**config.mk**
```make
export PLATFORM = ihp-sg13g2
export DESIGN_NAME = harmonic_sequencer
export DESIGN_NICKNAME = d
export VERILOG_FILES = /design/src/rtl/harmonic_sequencer_pkg.sv /design/src/rtl/sample_tick_timer.sv /design/src/rtl/harmonic_sequencer.sv
export SDC_FILE = /design/constraint.sdc
export NUM_CORES = 1
export LEC_CHECK = 0
export ABC_CLOCK_PERIOD_IN_PS = 3300
export BUFFER_PORTS_ARGS = -buffer_cell sg13g2_buf_4
export CORE_UTILIZATION = 50
export CTS_CLUSTER_SIZE = 4
export DETAILED_ROUTE_END_ITERATION = 8
export GPL_ROUTABILITY_DRIVEN = 0
export GPL_TIMING_DRIVEN = 0
export PLACE_DENSITY = 0.77
export SLEW_MARGIN = 20
export SYNTH_ARGS = -nofsm -noshare
export SYNTH_HDL_FRONTEND = slang
export SYNTH_SLANG_ARGS = --single-unit
```
**constraint.sdc**
```tcl
create_clock -name i_Clock -period 3.3 [get_ports i_Clock]
set_clock_uncertainty 0.1 [all_clocks]
set_input_delay 0.33 -clock i_Clock [delete_from_list [all_inputs] [get_ports i_Clock]]
set_output_delay 0.33 -clock i_Clock [all_outputs]
set_load 0.005 [all_outputs]
```
**src/rtl/harmonic_sequencer_pkg.sv**
```systemverilog
`default_nettype none
// ============================================================================
// Module : harmonic_sequencer_pkg
// Shared state encoding and timing constants for the harmonic sequencer.
// Rev    : 1.0  initial release
// ============================================================================
package harmonic_sequencer_pkg;

  localparam int C_CLOCK_HZ        = 48_000_000;
  localparam int C_SAMPLE_RATE_HZ  = 48_000;
  localparam int C_SAMPLE_INTERVAL = C_CLOCK_HZ / C_SAMPLE_RATE_HZ;
  localparam int C_NUM_HARMONICS   = 64;

  localparam int C_STATE_W = 3;
  localparam logic [C_STATE_W-1:0] ST_IDLE      = 3'd0;
  localparam logic [C_STATE_W-1:0] ST_MULT      = 3'd1;
  localparam logic [C_STATE_W-1:0] ST_MULT_WAIT = 3'd2;
  localparam logic [C_STATE_W-1:0] ST_ADD_WAIT  = 3'd3;
  localparam logic [C_STATE_W-1:0] ST_NEXT      = 3'd4;
  localparam logic [C_STATE_W-1:0] ST_DONE      = 3'd5;
  localparam logic [C_STATE_W-1:0] ST_WAIT_TICK = 3'd6;

endpackage
`default_nettype wire

```
**src/rtl/sample_tick_timer.sv**
```systemverilog
`default_nettype none
// ============================================================================
// Module : sample_tick_timer
// Free-running 0..SAMPLE_INTERVAL-1 counter with a one-cycle tick on the last count.
// Rev    : 1.0  initial release
// ============================================================================
module sample_tick_timer
  import harmonic_sequencer_pkg::*;
#(
  parameter int SAMPLE_INTERVAL = C_SAMPLE_INTERVAL
) (
  input  logic i_Clock,
  input  logic reset_n,
  output logic o_Tick
);

  localparam int CNT_W = (SAMPLE_INTERVAL > 1) ? $clog2(SAMPLE_INTERVAL) : 1;
  localparam logic [CNT_W-1:0] C_LAST = CNT_W'(SAMPLE_INTERVAL - 1);

  logic [CNT_W-1:0] r_count;

  assign o_Tick = (r_count == C_LAST);

  always_ff @(posedge i_Clock or negedge reset_n) begin
    if (!reset_n) begin
      r_count <= '0;
    end else if (o_Tick) begin
      r_count <= '0;
    end else begin
      r_count <= r_count + CNT_W'(1);
    end
  end

endmodule
`default_nettype wire

```
**src/rtl/harmonic_sequencer.sv**
```systemverilog
`default_nettype none
// ============================================================================
// Module : harmonic_sequencer
// Per-sample frame sequencer: walks harmonics, routes them to N adders, sends totals to the DAC.
// Rev    : 1.0  initial release
// ============================================================================
module harmonic_sequencer
  import harmonic_sequencer_pkg::*;
#(
  parameter int NUM_HARMONICS   = C_NUM_HARMONICS,
  parameter int NUM_CHANNELS    = 2,
  parameter int SAMPLE_INTERVAL = C_SAMPLE_INTERVAL,
  parameter int HARM_W          = 8,
  parameter int ACC_W           = 32
) (
  input  logic                           i_Clock,
  input  logic                           reset_n,
  input  logic                           i_Enable,
  input  logic [HARM_W-1:0]              i_Harmonic_Limit,
  output logic [HARM_W-1:0]              o_Harmonic,
  output logic                           o_Next_Sample,
  input  logic                           i_Sample_Ready,
  input  logic                           i_Freq_Too_High,
  output logic                           o_Mult_Start,
  output logic                           o_Mult_Restart,
  input  logic                           i_Mult_Ready,
  input  logic                           i_Comb_Muted,
  output logic [NUM_CHANNELS-1:0]        o_Adder_Start,
  output logic                           o_Adder_Clear,
  input  logic [NUM_CHANNELS*ACC_W-1:0]  i_Adder_Total,
  output logic [NUM_CHANNELS*ACC_W-1:0]  o_Channel_Total,
  output logic                           o_DAC_Send,
  output logic [7:0]                     o_Overrun_Count,
  output logic                           o_Busy
);

  localparam int CH_W = (NUM_CHANNELS > 1) ? $clog2(NUM_CHANNELS) : 1;
  localparam logic [CH_W-1:0] C_LAST_CH = CH_W'(NUM_CHANNELS - 1);

  logic [C_STATE_W-1:0]    r_state;
  logic [HARM_W-1:0]       r_last;
  logic [CH_W-1:0]         r_channel;
  logic [HARM_W-1:0]       w_last;
  logic [NUM_CHANNELS-1:0] w_chan_sel;
  logic                    w_tick;
  logic                    w_in_frame;
  logic                    w_abort;

  sample_tick_timer #(
    .SAMPLE_INTERVAL(SAMPLE_INTERVAL)
  ) u_tick_timer (
    .i_Clock (i_Clock),
    .reset_n (reset_n),
    .o_Tick  (w_tick)
  );

  for (genvar c = 0; c < NUM_CHANNELS; c++) begin : g_chan_sel
    assign w_chan_sel[c] = (r_channel == CH_W'(c));
  end

  // Index of the last harmonic in the frame: limit clamped to 1..NUM_HARMONICS, minus one.
  always_comb begin
    w_last = '0;
    if (32'(i_Harmonic_Limit) > NUM_HARMONICS) begin
      w_last = HARM_W'(NUM_HARMONICS - 1);
    end else if (i_Harmonic_Limit != '0) begin
      w_last = i_Harmonic_Limit - HARM_W'(1);
    end
  end

  assign w_in_frame = (r_state == ST_MULT) || (r_state == ST_MULT_WAIT) ||
                      (r_state == ST_ADD_WAIT) || (r_state == ST_NEXT);
  assign w_abort    = w_tick && w_in_frame;
  assign o_Busy     = (r_state != ST_IDLE) && (r_state != ST_WAIT_TICK);

  always_ff @(posedge i_Clock or negedge reset_n) begin
    if (!reset_n) begin
      r_state         <= ST_IDLE;
      r_last          <= '0;
      r_channel       <= '0;
      o_Harmonic      <= '0;
      o_Next_Sample   <= 1'b0;
      o_Mult_Start    <= 1'b0;
      o_Mult_Restart  <= 1'b0;
      o_Adder_Start   <= '0;
      o_Adder_Clear   <= 1'b0;
      o_Channel_Total <= '0;
      o_DAC_Send      <= 1'b0;
      o_Overrun_Count <= '0;
    end else begin
      o_Next_Sample  <= 1'b0;
      o_Mult_Start   <= 1'b0;
      o_Mult_Restart <= 1'b0;
      o_Adder_Start  <= '0;
      o_Adder_Clear  <= 1'b0;
      o_DAC_Send     <= 1'b0;
      // A tick mid-frame wins over any handshake: ship the partial totals and restart.
      if (w_abort) begin
        o_Channel_Total <= i_Adder_Total;
        o_Adder_Clear   <= 1'b1;
        o_DAC_Send      <= 1'b1;
        if (o_Overrun_Count != 8'hFF) begin
          o_Overrun_Count <= o_Overrun_Count + 8'd1;
        end
        r_state <= ST_IDLE;
      end else begin
        case (r_state)
          ST_IDLE: begin
            if (i_Enable) begin
              o_Mult_Restart <= 1'b1;
              o_Harmonic     <= '0;
              r_channel      <= '0;
              r_last         <= w_last;
              r_state        <= ST_ADD_WAIT;
            end
          end
          ST_MULT: begin
            o_Mult_Start <= 1'b1;
            r_state      <= ST_MULT_WAIT;
          end
          ST_MULT_WAIT: begin
            if (i_Mult_Ready) begin
              r_state <= i_Comb_Muted ? ST_NEXT : ST_ADD_WAIT;
            end
          end
          ST_ADD_WAIT: begin
            if (i_Sample_Ready) begin
              o_Adder_Start <= w_chan_sel;
              r_state       <= ST_NEXT;
            end
          end
          ST_NEXT: begin
            if ((o_Harmonic >= r_last) || i_Freq_Too_High) begin
              r_state <= ST_DONE;
            end else begin
              o_Harmonic    <= o_Harmonic + HARM_W'(1);
              r_channel     <= (r_channel == C_LAST_CH) ? '0 : r_channel + CH_W'(1);
              o_Next_Sample <= 1'b1;
              r_state       <= ST_MULT;
            end
          end
          ST_DONE: begin
            o_Channel_Total <= i_Adder_Total;
            o_Adder_Clear   <= 1'b1;
            r_state         <= ST_WAIT_TICK;
          end
          ST_WAIT_TICK: begin
            if (w_tick) begin
              o_DAC_Send <= 1'b1;
              r_state    <= ST_IDLE;
            end
          end
          default: r_state <= ST_IDLE;
        endcase
      end
    end
  end

endmodule
`default_nettype wire

```
Word level (Yosys, flattened, before mapping)
Cells that the tools add are included.
{"block": "classes", "n_lt_le_gt_ge": 2, "addsub": 5, "eq_ne": 15, "shifts": 0, "n_mux": 36, "n_reduce_logical": 15, "div_mod_pow": 0, "n_mul": 0, "bitwise_logic": 2}
{"cell": "$mux W64", "count": 2}
{"cell": "$mux W8", "count": 4}
{"cell": "$mux W3", "count": 7}
{"cell": "$pmux W3 S7", "count": 1}
{"cell": "$add A8 B1 Y8 const B", "count": 2}
{"cell": "$mux W1", "count": 16}
{"cell": "$pmux W8 S2", "count": 1}
{"cell": "$ne A3 B3 Y1 const B", "count": 5}
{"cell": "$add A10 B1 Y10 const B", "count": 1}
{"cell": "$eq A10 B10 Y1 const B", "count": 1}
{"cell": "$mux W10", "count": 1}
{"cell": "$eq A3 B3 Y1 const B", "count": 3}
{"cell": "$ge A8 B8 Y1", "count": 1}
{"cell": "$gt A8 B7 Y1 const B", "count": 1}
{"cell": "$ne A8 B8 Y1 const B", "count": 1}
{"cell": "$reduce_and A4 Y1", "count": 2}
{"cell": "$reduce_bool A8 Y1", "count": 1}
{"cell": "$sub A8 B1 Y8 const B", "count": 1}
{"cell": "$eq A3 B2 Y1 const B", "count": 2}
{"cell": "$mux W2", "count": 3}
{"cell": "$logic_or A1 B1 Y1", "count": 4}
{"cell": "$ne A2 B2 Y1 const B", "count": 2}
{"cell": "$reduce_bool A2 Y1", "count": 2}
{"cell": "$eq A3 B1 Y1 const B", "count": 1}
{"cell": "8 further kinds", "count": 10}
{"block": "totals", "wordCells": 88, "ram_bits": 0, "latchBits": 0, "mem_bits_ro": 0, "n_memories": 0, "register_bits": 109}

Depth between registers and ports, before layout
Gate-level depths: netlist of the first run.
{"block": "logic_depth", "depth_word": 7, "ltp_mapped": 8, "ltp_nobuf": 6}

Modules after synthesis
A second synthesis of the first run with hierarchy kept.
{"block": "unflattened", "hier_cells": 393, "hier_area_um2": 8554.8}
{"module": "harmonic_sequencer", "cells_each": 335, "instances": 1, "area_per_inst_um2": 7598.6}
{"module": "sample_tick_timer", "cells_each": 58, "instances": 1, "area_per_inst_um2": 956.2}

Worst setup path after synthesis of the first run
OpenSTA, ideal clock, no wires.
{"block": "synth_path", "path_kind": "reg2reg", "start": "reg u_tick_timer.r_count[0]", "end": "reg r_last[2]", "arrival_time_ns": 1.201, "stages_incl_launch_ff": 8, "slack_ns": 1.877, "path_buffers": 2, "synth_period_minus_slack_ns": 1.423, "path_cell_list": "dfrbpq_1 -> nand3_1 -> nor4_2 -> a21o_1 -> buf_2 -> nand2b_1 -> buf_4 -> mux2_1"}
{"block": "synth_between", "elab_chain_cells": 4}
{"item": "start, declared", "line_no": "sample_tick_timer.sv:20", "rtl": "logic [CNT_W-1:0] r_count;"}
{"item": "start signal, assigned", "line_no": "sample_tick_timer.sv:30", "rtl": "r_count <= r_count + CNT_W'(1);"}
{"item": "$eq A10 B10 Y1", "line_no": "sample_tick_timer.sv:22", "rtl": "assign o_Tick = (r_count == C_LAST);"}
{"item": "$logic_and A1 B1 Y1", "line_no": "harmonic_sequencer.sv:73", "rtl": "assign w_abort = w_tick && w_in_frame;"}
{"item": "$not A1 Y1 (no line)"}
{"item": "$reduce_and A3 Y1 (no line)"}
{"item": "end signal, assigned", "line_no": "harmonic_sequencer.sv:113", "rtl": "r_last <= w_last;"}
{"item": "end, declared", "line_no": "harmonic_sequencer.sv:41", "rtl": "logic [HARM_W-1:0] r_last;"}
No other way between the ends.
A chain may end at the register's enable or synchronous reset.

Final worst setup path of the first run
{"block": "layout_path", "start": "reg u_tick_timer.r_count[0]", "end": "reg o_Channel_Total[3]"}
{"block": "layout_between", "elab_chain_cells": 3, "elab_cells_between_ends": 4, "cone_classes": "eq/ne: 1; mux: 1; reduce/logical: 2"}
{"item": "$eq A10 B10 Y1 (*)", "line_no": "sample_tick_timer.sv:22"}
{"item": "$logic_and A1 B1 Y1 (*)", "line_no": "harmonic_sequencer.sv:73"}
{"item": "$mux W64 / $reduce_bool A2 Y1 (equally long branches)"}
{"item": "end signal, assigned", "line_no": "harmonic_sequencer.sv:99", "rtl": "o_Channel_Total <= i_Adder_Total;"}
{"item": "end signal, assigned", "line_no": "harmonic_sequencer.sv:143", "rtl": "o_Channel_Total <= i_Adder_Total;"}
{"item": "end, declared", "line_no": "harmonic_sequencer.sv:31", "rtl": "output logic [NUM_CHANNELS*ACC_W-1:0] o_Channel_Total,"}
Mark *: on every way between the ends. The rest lies on a longest branch, timed or not.

==> impl_metrics.csv, run 1 <==
group,metric,value,unit
setup_path,cp_max_fo,8,
floorplan,taps,0,
drt,drt-total-wl,17.9,mm
place,dpl.hpwl,14.6,mm
sta,drv_slew,0,
setup_path,critPathRequiredTime,3410,ps
drt,vias,3479,
place,dp.cells,569,
clock_network,cts_sinks,107,
layout,layout_commonest_cell,"buf_4",
floorplan,fp-row-count,34,
sta,report.final.setup_viol,0,
grt,overflow,0,
drt,remaining_drc_errors,0,
clock_network,insertion_delay,330,ps
drt,final_antenna_net_count,0,
grt,grt_first_pass_wirelength,26.5,mm
outcome,violations,"max-fanout violations",
clock_network,htreeDepth,4,
layout,final_cell_area,0.0115,sq mm
pwr,finalPower,0.00438,W
grt,antenna_found_initial,0,
drt,initialDrtViolationCount,139,
synthesis,synth_cell_types,31,
grt,grt_start_max_net_pins,17,
job,maxCapViolCount,0,
synthesis,syn-num-nets,450,
place,place_area,0.0111,sq mm
clock_network,cts_tree,"built",
floorplan,dieWidth,165,um
synthesis,ys.flop_type,"dfrbpq_1",
synthesis,netlist_instances,371,
layout,drive_gt1_share,32.8,%
setup_path,rrSetupSlack,1000,ps
setup_path,crit_type,"flip-flop to flip-flop",
layout,layout_common_cells,"buf_4 (168), dfrbpq_1 (107), mux2_1 (73)",
setup_path,cp-start-kind,"flip-flop",
floorplan,initial_core_util,50.8,%
pwr,ir_drop,0.00272,V
floorplan,coreArea,0.0167,sq mm
synthesis,ys_warn_count,1,
drt,wl_per_cell,30.2,um
clock_network,clockRootBuffer,"buf_4",
synthesis,syn_avg_cell_area,22.8,sq um
sta,layout_min_cycle_time,2300,ps
sta,final.setup.tns,0,ps
sta,rsz0062_at_grt,"no",
grt,grt_usage,8.74,%
floorplan,ios,167,
setup_path,critical_path_arrival,2420,ps
clock_network,clock_path_buffers,2,
place,port_buffers,166,
drt,firstDrtPassIters,4,
floorplan,fp.dieH,165,um
outcome,status,"complete, but fails checks",
sta,hold_viol_final,0,
hold_path,hp-class,"primary input to flip-flop",
synthesis,yosysSeqAreaShare,61.9,%
sta,slew_headroom,87.2,%
layout,syn2layout_area_growth,36.1,%
layout,finalNonFillerCells,591,
sta,worst_pin_slew,321,ps
setup_path,endpoint_kind,"flip-flop",
pwr,p_leak,422,nW
layout,utilization,69.2,%
drt,vias_per_cell,5.89,
grt,grt_pass1_vias,3722,
sta,fmax,0.434,GHz
layout,num-nets-final,667,
synthesis,ys_ff_latch,107,
clock_network,cts_resized,0,
sta,drv_fanout,1,
clock_network,cts_inserted_buffers,17,
clock_network,clk_pin_slew,40,ps
clock_network,holdBufCountCts,0,
clock_network,postCtsSetupRepairBufs,0,
floorplan,fp.dieArea,0.0273,sq mm
layout,diodes,0,
sta,period_share,69.8,%
synthesis,syn-cell-area,0.00847,sq mm
pwr,power_density,380,mW/mm^2
## registers in the layout, indices dropped and copies added, names as in the netlist
name                  cells
o_Next_Sample             1
o_DAC_Send                1
o_Overrun_Count           8
o_Harmonic                8
o_Mult_Restart            1
r_state                   3
o_Mult_Start              1
r_channel                 1
o_Channel_Total          64
u_tick_timer.r_count     10
o_Adder_Clear             1
r_last                    6
o_Adder_Start             2
## metal layers
layer   wire length, um  vias to the layer above  global-route usage, %
Metal1                -                     1826                      -
Metal2             9140                     1612                   21.1
Metal3             8570                       41                   14.5
Metal4              153                        0                      0
Metal5                0                        -                      0
## cell type report
type	instances	area, sq um
buffer	14	210
inverter	14	76.2
clock buffer	17	392
timing repair buffer	198	2640
sequential	107	5240
clock inverter	5	27.2
multi-input combinational	236	2940
fill	724	5130
## worst paths after layout
| check | start | end | cells after the start |
|---|---|---|---|
| setup / recovery | u_tick_timer.r_count[0] | o_Channel_Total[3] | 9 |
| hold reg to reg | r_channel | o_Adder_Start[0] | 1 |
| hold / removal | i_Adder_Total[62] | o_Channel_Total[62] | 2 |
| setup reg to reg | u_tick_timer.r_count[0] | o_Channel_Total[3] | 9 |
| min in group asynchronous | reset_n | r_channel | 2 |
| max in group asynchronous | reset_n | o_Channel_Total[57] | 4 |
## cell usage after synthesis (all sizes together), types with 7 or more instances
master | n | area, sq um
dfrbpq | 107 | 5240
mux2 | 73 | 1320
o21ai | 22 | 200
nand2 | 16 | 116
nand3 | 16 | 145
nor2 | 16 | 116
nand2b | 15 | 136
buf | 14 | 210
inv | 14 | 76.2
xnor2 | 10 | 145
a21o | 8 | 102
a21oi | 8 | 78.0
and2 | 8 | 72.6
nor2b | 7 | 63.5
## power breakdown
group / internal (W) / switching, W / total [W]
clock network: 0.000370 / 0.000306 / 0.000676
logic: 0.000764 / 0.000418 / 0.00118
registers: 0.00236 / 0.000159 / 0.00252
## through the flow
step	hold WS [ps]	setup slack (ps)
after floorplan	146	1880
after global placement	162	1640
after detailed placement	174	1000
after CTS	72.7	997
after global routing	50.0	808
final	84.1	996
## worst max-delay path: stages (launching register included)
cell	delay (ps)
dfrbpq_1	230
nand3_1	260
nor4_2	270
nand2b_1	140
a22oi_1	180
buf_8	130
buf_1	270
buf_8	160
buf_1	220
mux2_1	220
## logic make-up after synthesis
| group | after synthesis | synth area share [%] |
|---|---|---|
| compound gates | 44 | 5.29 |
| xor+xnor | 13 | 2.23 |
| flops | 107 | 61.9 |
| simple gates | 106 | 11.6 |
| buf+inv | 28 | 3.38 |
| mux | 73 | 15.6 |
Power figures use the tool's default switching activity.
==> run 2: changes to the inputs <==
--- a/config.mk
+++ b/config.mk
@@ -5,7 +5,7 @@
 export SDC_FILE = /design/constraint.sdc
 export NUM_CORES = 1
 export LEC_CHECK = 0
-export ABC_CLOCK_PERIOD_IN_PS = 3300
+export ABC_CLOCK_PERIOD_IN_PS = 2300
 export BUFFER_PORTS_ARGS = -buffer_cell sg13g2_buf_4
 export CORE_UTILIZATION = 50
 export CTS_CLUSTER_SIZE = 4
==> constraint.sdc (replaced) <==
create_clock -name i_Clock -period 2.3 [get_ports i_Clock]
set_clock_uncertainty 0.1 [all_clocks]
set_input_delay 0.23 -clock i_Clock [delete_from_list [all_inputs] [get_ports i_Clock]]
set_output_delay 0.23 -clock i_Clock [all_outputs]
set_load 0.005 [all_outputs]
==> run 2 against run 1 <==
  * The run still ends with max-fanout violations unresolved
  * Clock power increased by 45%
  * Hold slack got worse by 32 ps
  * Die area is the same
  * Combinational power rose by 54%
  * Sequential share of layout area down 3.9 points
  * First-iteration DRC count is 59% higher
  * Non-clock buffer count is 68 higher
  * Sequential power is 45% higher
  * Routed wire length increased by 20%
  * Via count up 12%
  * Setup slack got worse by 780 ps
  * Critical path depth unchanged
  * Highest routed layer unchanged
==> impl_metrics.csv, run 2 (synthesis gave the netlist of run 1 again) <==
group,metric,value,unit
outcome,status,"complete, but fails checks",
outcome,violations,"max-fanout violations",
floorplan,ios,167,
clock_network,cts_sinks,107,
grt,grt_start_max_net_pins,17,
sta,layout_min_cycle_time,2090,ps
setup_path,cp_max_fo,8,
layout,layout_commonest_cell,"buf_4",
layout,num-fill-cells,611,
sta,postLayoutSetupSlackWorst,215,ps
layout,utilization,75.8,%
drt,remaining_drc_errors,0,
drt,vias,3881,
sta,report.final.setup_viol,0,
setup_path,critPathRequiredTime,2410,ps
sta,period_share,90.7,%
setup_path,path_cells,"nand4_1, nor4_2, nand2b_1, a22oi_1, buf_8, buf_2, buf_8, buf_1, mux2_1",
grt,grt_usage,10.6,%
place,dpl.hpwl,14.6,mm
drt,wl_per_cell,32.6,um
setup_path,critical_path_arrival,2200,ps
layout,largestRegisters,"o_Channel_Total: 64 flops, u_tick_timer.r_count: 10 flops",
floorplan,fp.dieArea,0.0273,sq mm
setup_path,critPathSlowestCell,"nor4_2",
drt,firstDrtPassIters,4,
sta,final.setup.tns,0,ps
sta,slew_headroom,89.7,%
pwr,p_leak,386,nW
layout,multi_input_area,0.00294,sq mm
sta,whs,52.1,ps
drt,drt-metal2-wl,11.6,mm
sta,rsz0062_at_grt,"no",
drt,routed-wl-metal4,360,um
setup_path,cpPeakStageDelay,240,ps
clock_network,insertion_delay,330,ps
pwr,power_density,512,mW/mm^2
pwr,finalPower,0.00646,W
pwr,ir_drop,0.00527,V
sta,drv_fanout,1,
layout,largest_reg_flops,64,
floorplan,fp.dieH,165,um
floorplan,coreArea,0.0167,sq mm
clock_network,clk_pin_slew,40,ps
sta,hold_viol_final,0,
hold_path,hp-class,"primary input to flip-flop",
sta,fmax,0.480,GHz
layout,syn2layout_area_growth,49.0,%
drt,vias_per_cell,5.89,
setup_path,endpoint_kind,"flip-flop",
grt,grt_pass1_vias,4078,
clock_network,cts_tree,"built",
floorplan,dieWidth,165,um
layout,largest_register,"o_Channel_Total",
floorplan,taps,0,
drt,drt-total-wl,21.5,mm
clock_network,cts_inserted_buffers,17,
drt,initialDrtViolationCount,221,
layout,num-nets-final,735,
layout,layout_common_cells,"buf_4 (169), dfrbpq_1 (107), mux2_1 (73)",
setup_path,cp_common_cell,"buf_8",
sta,drv_slew,0,
layout,seq_area,0.00524,sq mm
setup_path,crit_type,"flip-flop to flip-flop",
floorplan,initial_core_util,50.8,%
job,maxCapViolCount,0,
drt,metal3WireLength,9.53,mm
grt,grt_first_pass_wirelength,31.5,mm
floorplan,fp-row-count,34,
place,place_ws,2.70,ps
sta,worst_pin_slew,258,ps
drt,final_antenna_net_count,0,
grt,overflow,0,
layout,drive_gt1_share,29.7,%
clock_network,clock_path_buffers,2,
place,port_buffers,166,
grt,antenna_found_initial,0,
setup_path,cp-start-kind,"flip-flop",
clock_network,htreeDepth,4,
clock_network,clockRootBuffer,"buf_4",
layout,diodes,0,
run 2: cell count changes in the layout (fill, tap and decap cells not counted):
cell | before | now
dlygate4sd3_1 | 0 | 65
buf_1 | 37 | 38
buf_2 | 2 | 3
buf_4 | 168 | 169
run 2: worst paths after layout:
| check | from | slack (ps) | depth (start not counted) | endpoint |
|---|---|---|---|---|
| max reg2reg | u_tick_timer.r_count[7] | 210 | 9 | o_Channel_Total[12] |
| max in group asynchronous | reset_n | 1370 | 4 | o_Channel_Total[57] |
| min | i_Comb_Muted | 50 | 4 | r_state[0] |
| max | u_tick_timer.r_count[7] | 210 | 9 | o_Channel_Total[12] |
| min reg2reg | r_channel | 180 | 1 | o_Adder_Start[0] |
| min in group asynchronous | reset_n | 130 | 2 | r_channel |
run 2: critical path: cells and delay by family, from the launching register on:
family | cells | cell delay, ps
buffers and inverters | 4 | 650
AO/OA/AOI/OAI | 1 | 180
AND/OR/NAND/NOR | 3 | 570
flip-flops | 1 | 230
multiplexers | 1 | 230
run 2: layer usage:
metal   global-route usage [%]  vias up  part of all wire (%)
Metal1                       -     1963                     -
Metal2                    27.3     1857                    54
Metal3                    16.2       61                    44
Metal4                   0.118        0                   1.7
Metal5                       0        -                     0
run 2: cell type report:
| class | count | share of cell area [%] |
|---|---|---|
| multi-input combinational | 236 | 23.3 |
| clock inverter | 5 | 0.216 |
| clock buffer | 17 | 3.10 |
| buffer | 14 | 1.67 |
| sequential | 107 | 41.5 |
| timing repair buffer | 266 | 29.6 |
| inverter | 14 | 0.604 |
run 2: metrics by stage:
stage	cell area [sq um]	cells
floorplan	8470	371
global placement	10900	537
detailed placement	11100	569
CTS	12600	654
global route	12600	659
finish	12600	659
run 2: where the power goes:
part           total, W  switching [W]  internal (W)
clock network  0.000980       0.000449      0.000532
logic           0.00182       0.000668       0.00116
registers       0.00366       0.000265       0.00339
total           0.00646        0.00138       0.00508
run 2: what timing repair did:
action                                  4_1_cts  5_1_grt
endpoints found under the setup margin        7       37
pin swaps                                     0        2
setup buffers                                 0        3
hold buffers                                 63        2
endpoints found under the hold margin        63        2
resized for setup                             1        0
==> run 3: changes to the inputs <==
--- a/config.mk
+++ b/config.mk
@@ -5,14 +5,14 @@
 export SDC_FILE = /design/constraint.sdc
 export NUM_CORES = 1
 export LEC_CHECK = 0
-export ABC_CLOCK_PERIOD_IN_PS = 2300
+export ABC_CLOCK_PERIOD_IN_PS = 2000
 export BUFFER_PORTS_ARGS = -buffer_cell sg13g2_buf_4
 export CORE_UTILIZATION = 50
 export CTS_CLUSTER_SIZE = 4
 export DETAILED_ROUTE_END_ITERATION = 8
 export GPL_ROUTABILITY_DRIVEN = 0
 export GPL_TIMING_DRIVEN = 0
-export PLACE_DENSITY = 0.77
+export PLACE_DENSITY = 0.82
 export SLEW_MARGIN = 20
 export SYNTH_ARGS = -nofsm -noshare
 export SYNTH_HDL_FRONTEND = slang
==> constraint.sdc (replaced) <==
create_clock -name i_Clock -period 2 [get_ports i_Clock]
set_clock_uncertainty 0.1 [all_clocks]
set_input_delay 0.2 -clock i_Clock [delete_from_list [all_inputs] [get_ports i_Clock]]
set_output_delay 0.2 -clock i_Clock [all_outputs]
set_load 0.005 [all_outputs]
==> run 3 against run 2 <==
  * Sequential power up 15%
  * Critical path type unchanged
  * Utilization up 0.14 points
  * The run still ends with max-fanout violations unresolved
  * Register-to-register slack worse by 50 ps
  * Critical endpoint is now o_Channel_Total[18]
==> impl_metrics.csv, run 3 (synthesis gave the netlist of run 1 again) <==
group,metric,value,unit
clock_network,clockRootBuffer,"buf_4",
setup_path,cpPeakStageDelay,220,ps
floorplan,dieWidth,165,um
sta,slew_headroom,89.7,%
floorplan,fp.dieH,165,um
floorplan,coreArea,0.0167,sq mm
clock_network,insertion_delay,340,ps
layout,finalNonFillerCells,660,
layout,num-fill-cells,562,
grt,grt_start_max_net_pins,17,
layout,layout_common_cells,"buf_4 (169), dfrbpq_1 (107), mux2_1 (73)",
floorplan,taps,0,
outcome,status,"complete, but fails checks",
sta,period_share,91.7,%
setup_path,critPathRequiredTime,2120,ps
sta,hold_viol_final,0,
grt,overflow,0,
outcome,violations,"max-fanout violations",
sta,report.final.setup_viol,0,
layout,largest_register,"o_Channel_Total",
drt,wl_per_cell,33.6,um
grt,grt_first_pass_wirelength,32.5,mm
drt,drt-total-wl,22.2,mm
layout,largest_reg_flops,64,
setup_path,crit_buf_inv,4,
grt,antenna_found_initial,0,
setup_path,critical_path_arrival,1950,ps
setup_path,path_cells,"nand2b_1, nor4_2, nand2b_1, a22oi_1, buf_8, buf_4, buf_8, buf_2, mux2_1",
setup_path,crit_cells,9,
sta,worst_pin_slew,257,ps
setup_path,crit_type,"flip-flop to flip-flop",
job,maxCapViolCount,0,
layout,diodes,0,
drt,final_antenna_net_count,0,
layout,largestRegisters,"o_Channel_Total: 64 flops, u_tick_timer.r_count: 10 flops",
place,place_ws,-270,ps
setup_path,crit_family,"buffers and inverters",
setup_path,cp-start-kind,"flip-flop",
clock_network,cts_sinks,107,
layout,utilization,75.9,%
drt,vias,3952,
pwr,p_leak,397,nW
floorplan,fp.dieArea,0.0273,sq mm
layout,drive_gt1_share,30.3,%
clock_network,clock_path_buffers,2,
grt,grt_usage,11.0,%
setup_path,endpoint_kind,"flip-flop",
place,port_buffers,166,
layout,num-nets-final,736,
clock_network,cts_inserted_buffers,17,
sta,drv_slew,0,
drt,remaining_drc_errors,0,
setup_path,cp_max_fo,8,
sta,final.setup.tns,0,ps
sta,layout_min_cycle_time,1830,ps
pwr,power_density,590,mW/mm^2
setup_path,r2r_cells,9,
layout,layout_commonest_cell,"buf_4",
floorplan,initial_core_util,50.8,%
sta,rsz0062_at_grt,"no",
floorplan,fp-row-count,34,
drt,vias_per_cell,5.99,
setup_path,critPathSlowestCell,"dfrbpq_1",
clock_network,htreeDepth,4,
pwr,ir_drop,0.00654,V
sta,postLayoutSetupSlackWorst,165,ps
place,dpl.hpwl,14.8,mm
sta,drv_fanout,1,
drt,firstDrtPassIters,4,
layout,syn2layout_area_growth,49.3,%
clock_network,clk_pin_slew,40,ps
floorplan,ios,167,
hold_path,hp-class,"primary input to flip-flop",
grt,grt_pass1_vias,4122,
sta,fmax,0.545,GHz
drt,initialDrtViolationCount,169,
place,dp.cells,569,
sta,whs,46.6,ps
hold_path,whs_path_depth,3,
clock_network,cts_tree,"built",
==> run 3: cell types whose count changed in the layout (fill, tap and decap cells not counted), sizes merged <==
cell         delta
dlygate4sd3     +1
==> run 3: worst paths after layout <==
path	startpoint	to	slack, ps
worst max-delay path	u_tick_timer.r_count[4]	o_Channel_Total[18]	170
worst min-delay path	i_Harmonic_Limit[0]	r_last[0]	50
worst max register to register	u_tick_timer.r_count[4]	o_Channel_Total[18]	170
worst min register to register	o_Harmonic[6]	o_Harmonic[6]	190
max in group asynchronous	reset_n	o_Channel_Total[39]	880
min in group asynchronous	reset_n	o_Channel_Total[8]	270
==> run 3: through the flow <==
step	power [W]	cell area, sq um
after floorplan	0.00494	8470
after global routing	0.00774	12600
final	0.00747	12600
after CTS	0.00736	12600
after global placement	0.00604	10900
after detailed placement	0.00614	11100
==> run 3: power breakdown <==
part | switching, W | total (W) | internal (W)
Combinational | 0.000775 | 0.00211 | 0.00133
Clock | 0.000524 | 0.00114 | 0.000612
Sequential | 0.000320 | 0.00422 | 0.00390
==> run 3: layer usage <==
| layer | vias up | share of wire, % | routed length, um | track usage [%] |
|---|---|---|---|---|
| Metal5 | - | 0 | 0 | 0 |
| Metal4 | 0 | 2.4 | 530 | 0.237 |
| Metal3 | 81 | 43 | 9590 | 16.4 |
| Metal2 | 1902 | 54 | 12000 | 29.0 |
| Metal1 | 1969 | - | - | - |
==> run 3: worst register-to-register path: stages (launching register included) <==
cell	delay (ps)
dfrbpq_1	220
nand2b_1	160
nor4_2	210
nand2b_1	120
a22oi_1	180
buf_8	130
buf_4	150
buf_8	100
buf_2	140
mux2_1	210
==> run 3: layout make-up <==
class / count / area, sq um / area share, %
Multi-Input combinational cell: 236 / 2940 / 23.3
Buffer: 14 / 210 / 1.66
Timing Repair Buffer: 267 / 3760 / 29.7
Clock inverter: 5 / 27.2 / 0.215
Sequential cell: 107 / 5240 / 41.4
Inverter: 14 / 76.2 / 0.603
Clock buffer: 17 / 392 / 3.10
==> run 3: timing repair <==
| action | CTS | global route |
|---|---|---|
| hold endpoints to repair | 67 | 0 |
| resized for setup | 4 | 3 |
| setup buffers | 2 | 1 |
| hold buffers | 66 | 0 |
| endpoints found under the setup margin | 50 | 17 |
| pin swaps | 2 | 1 |
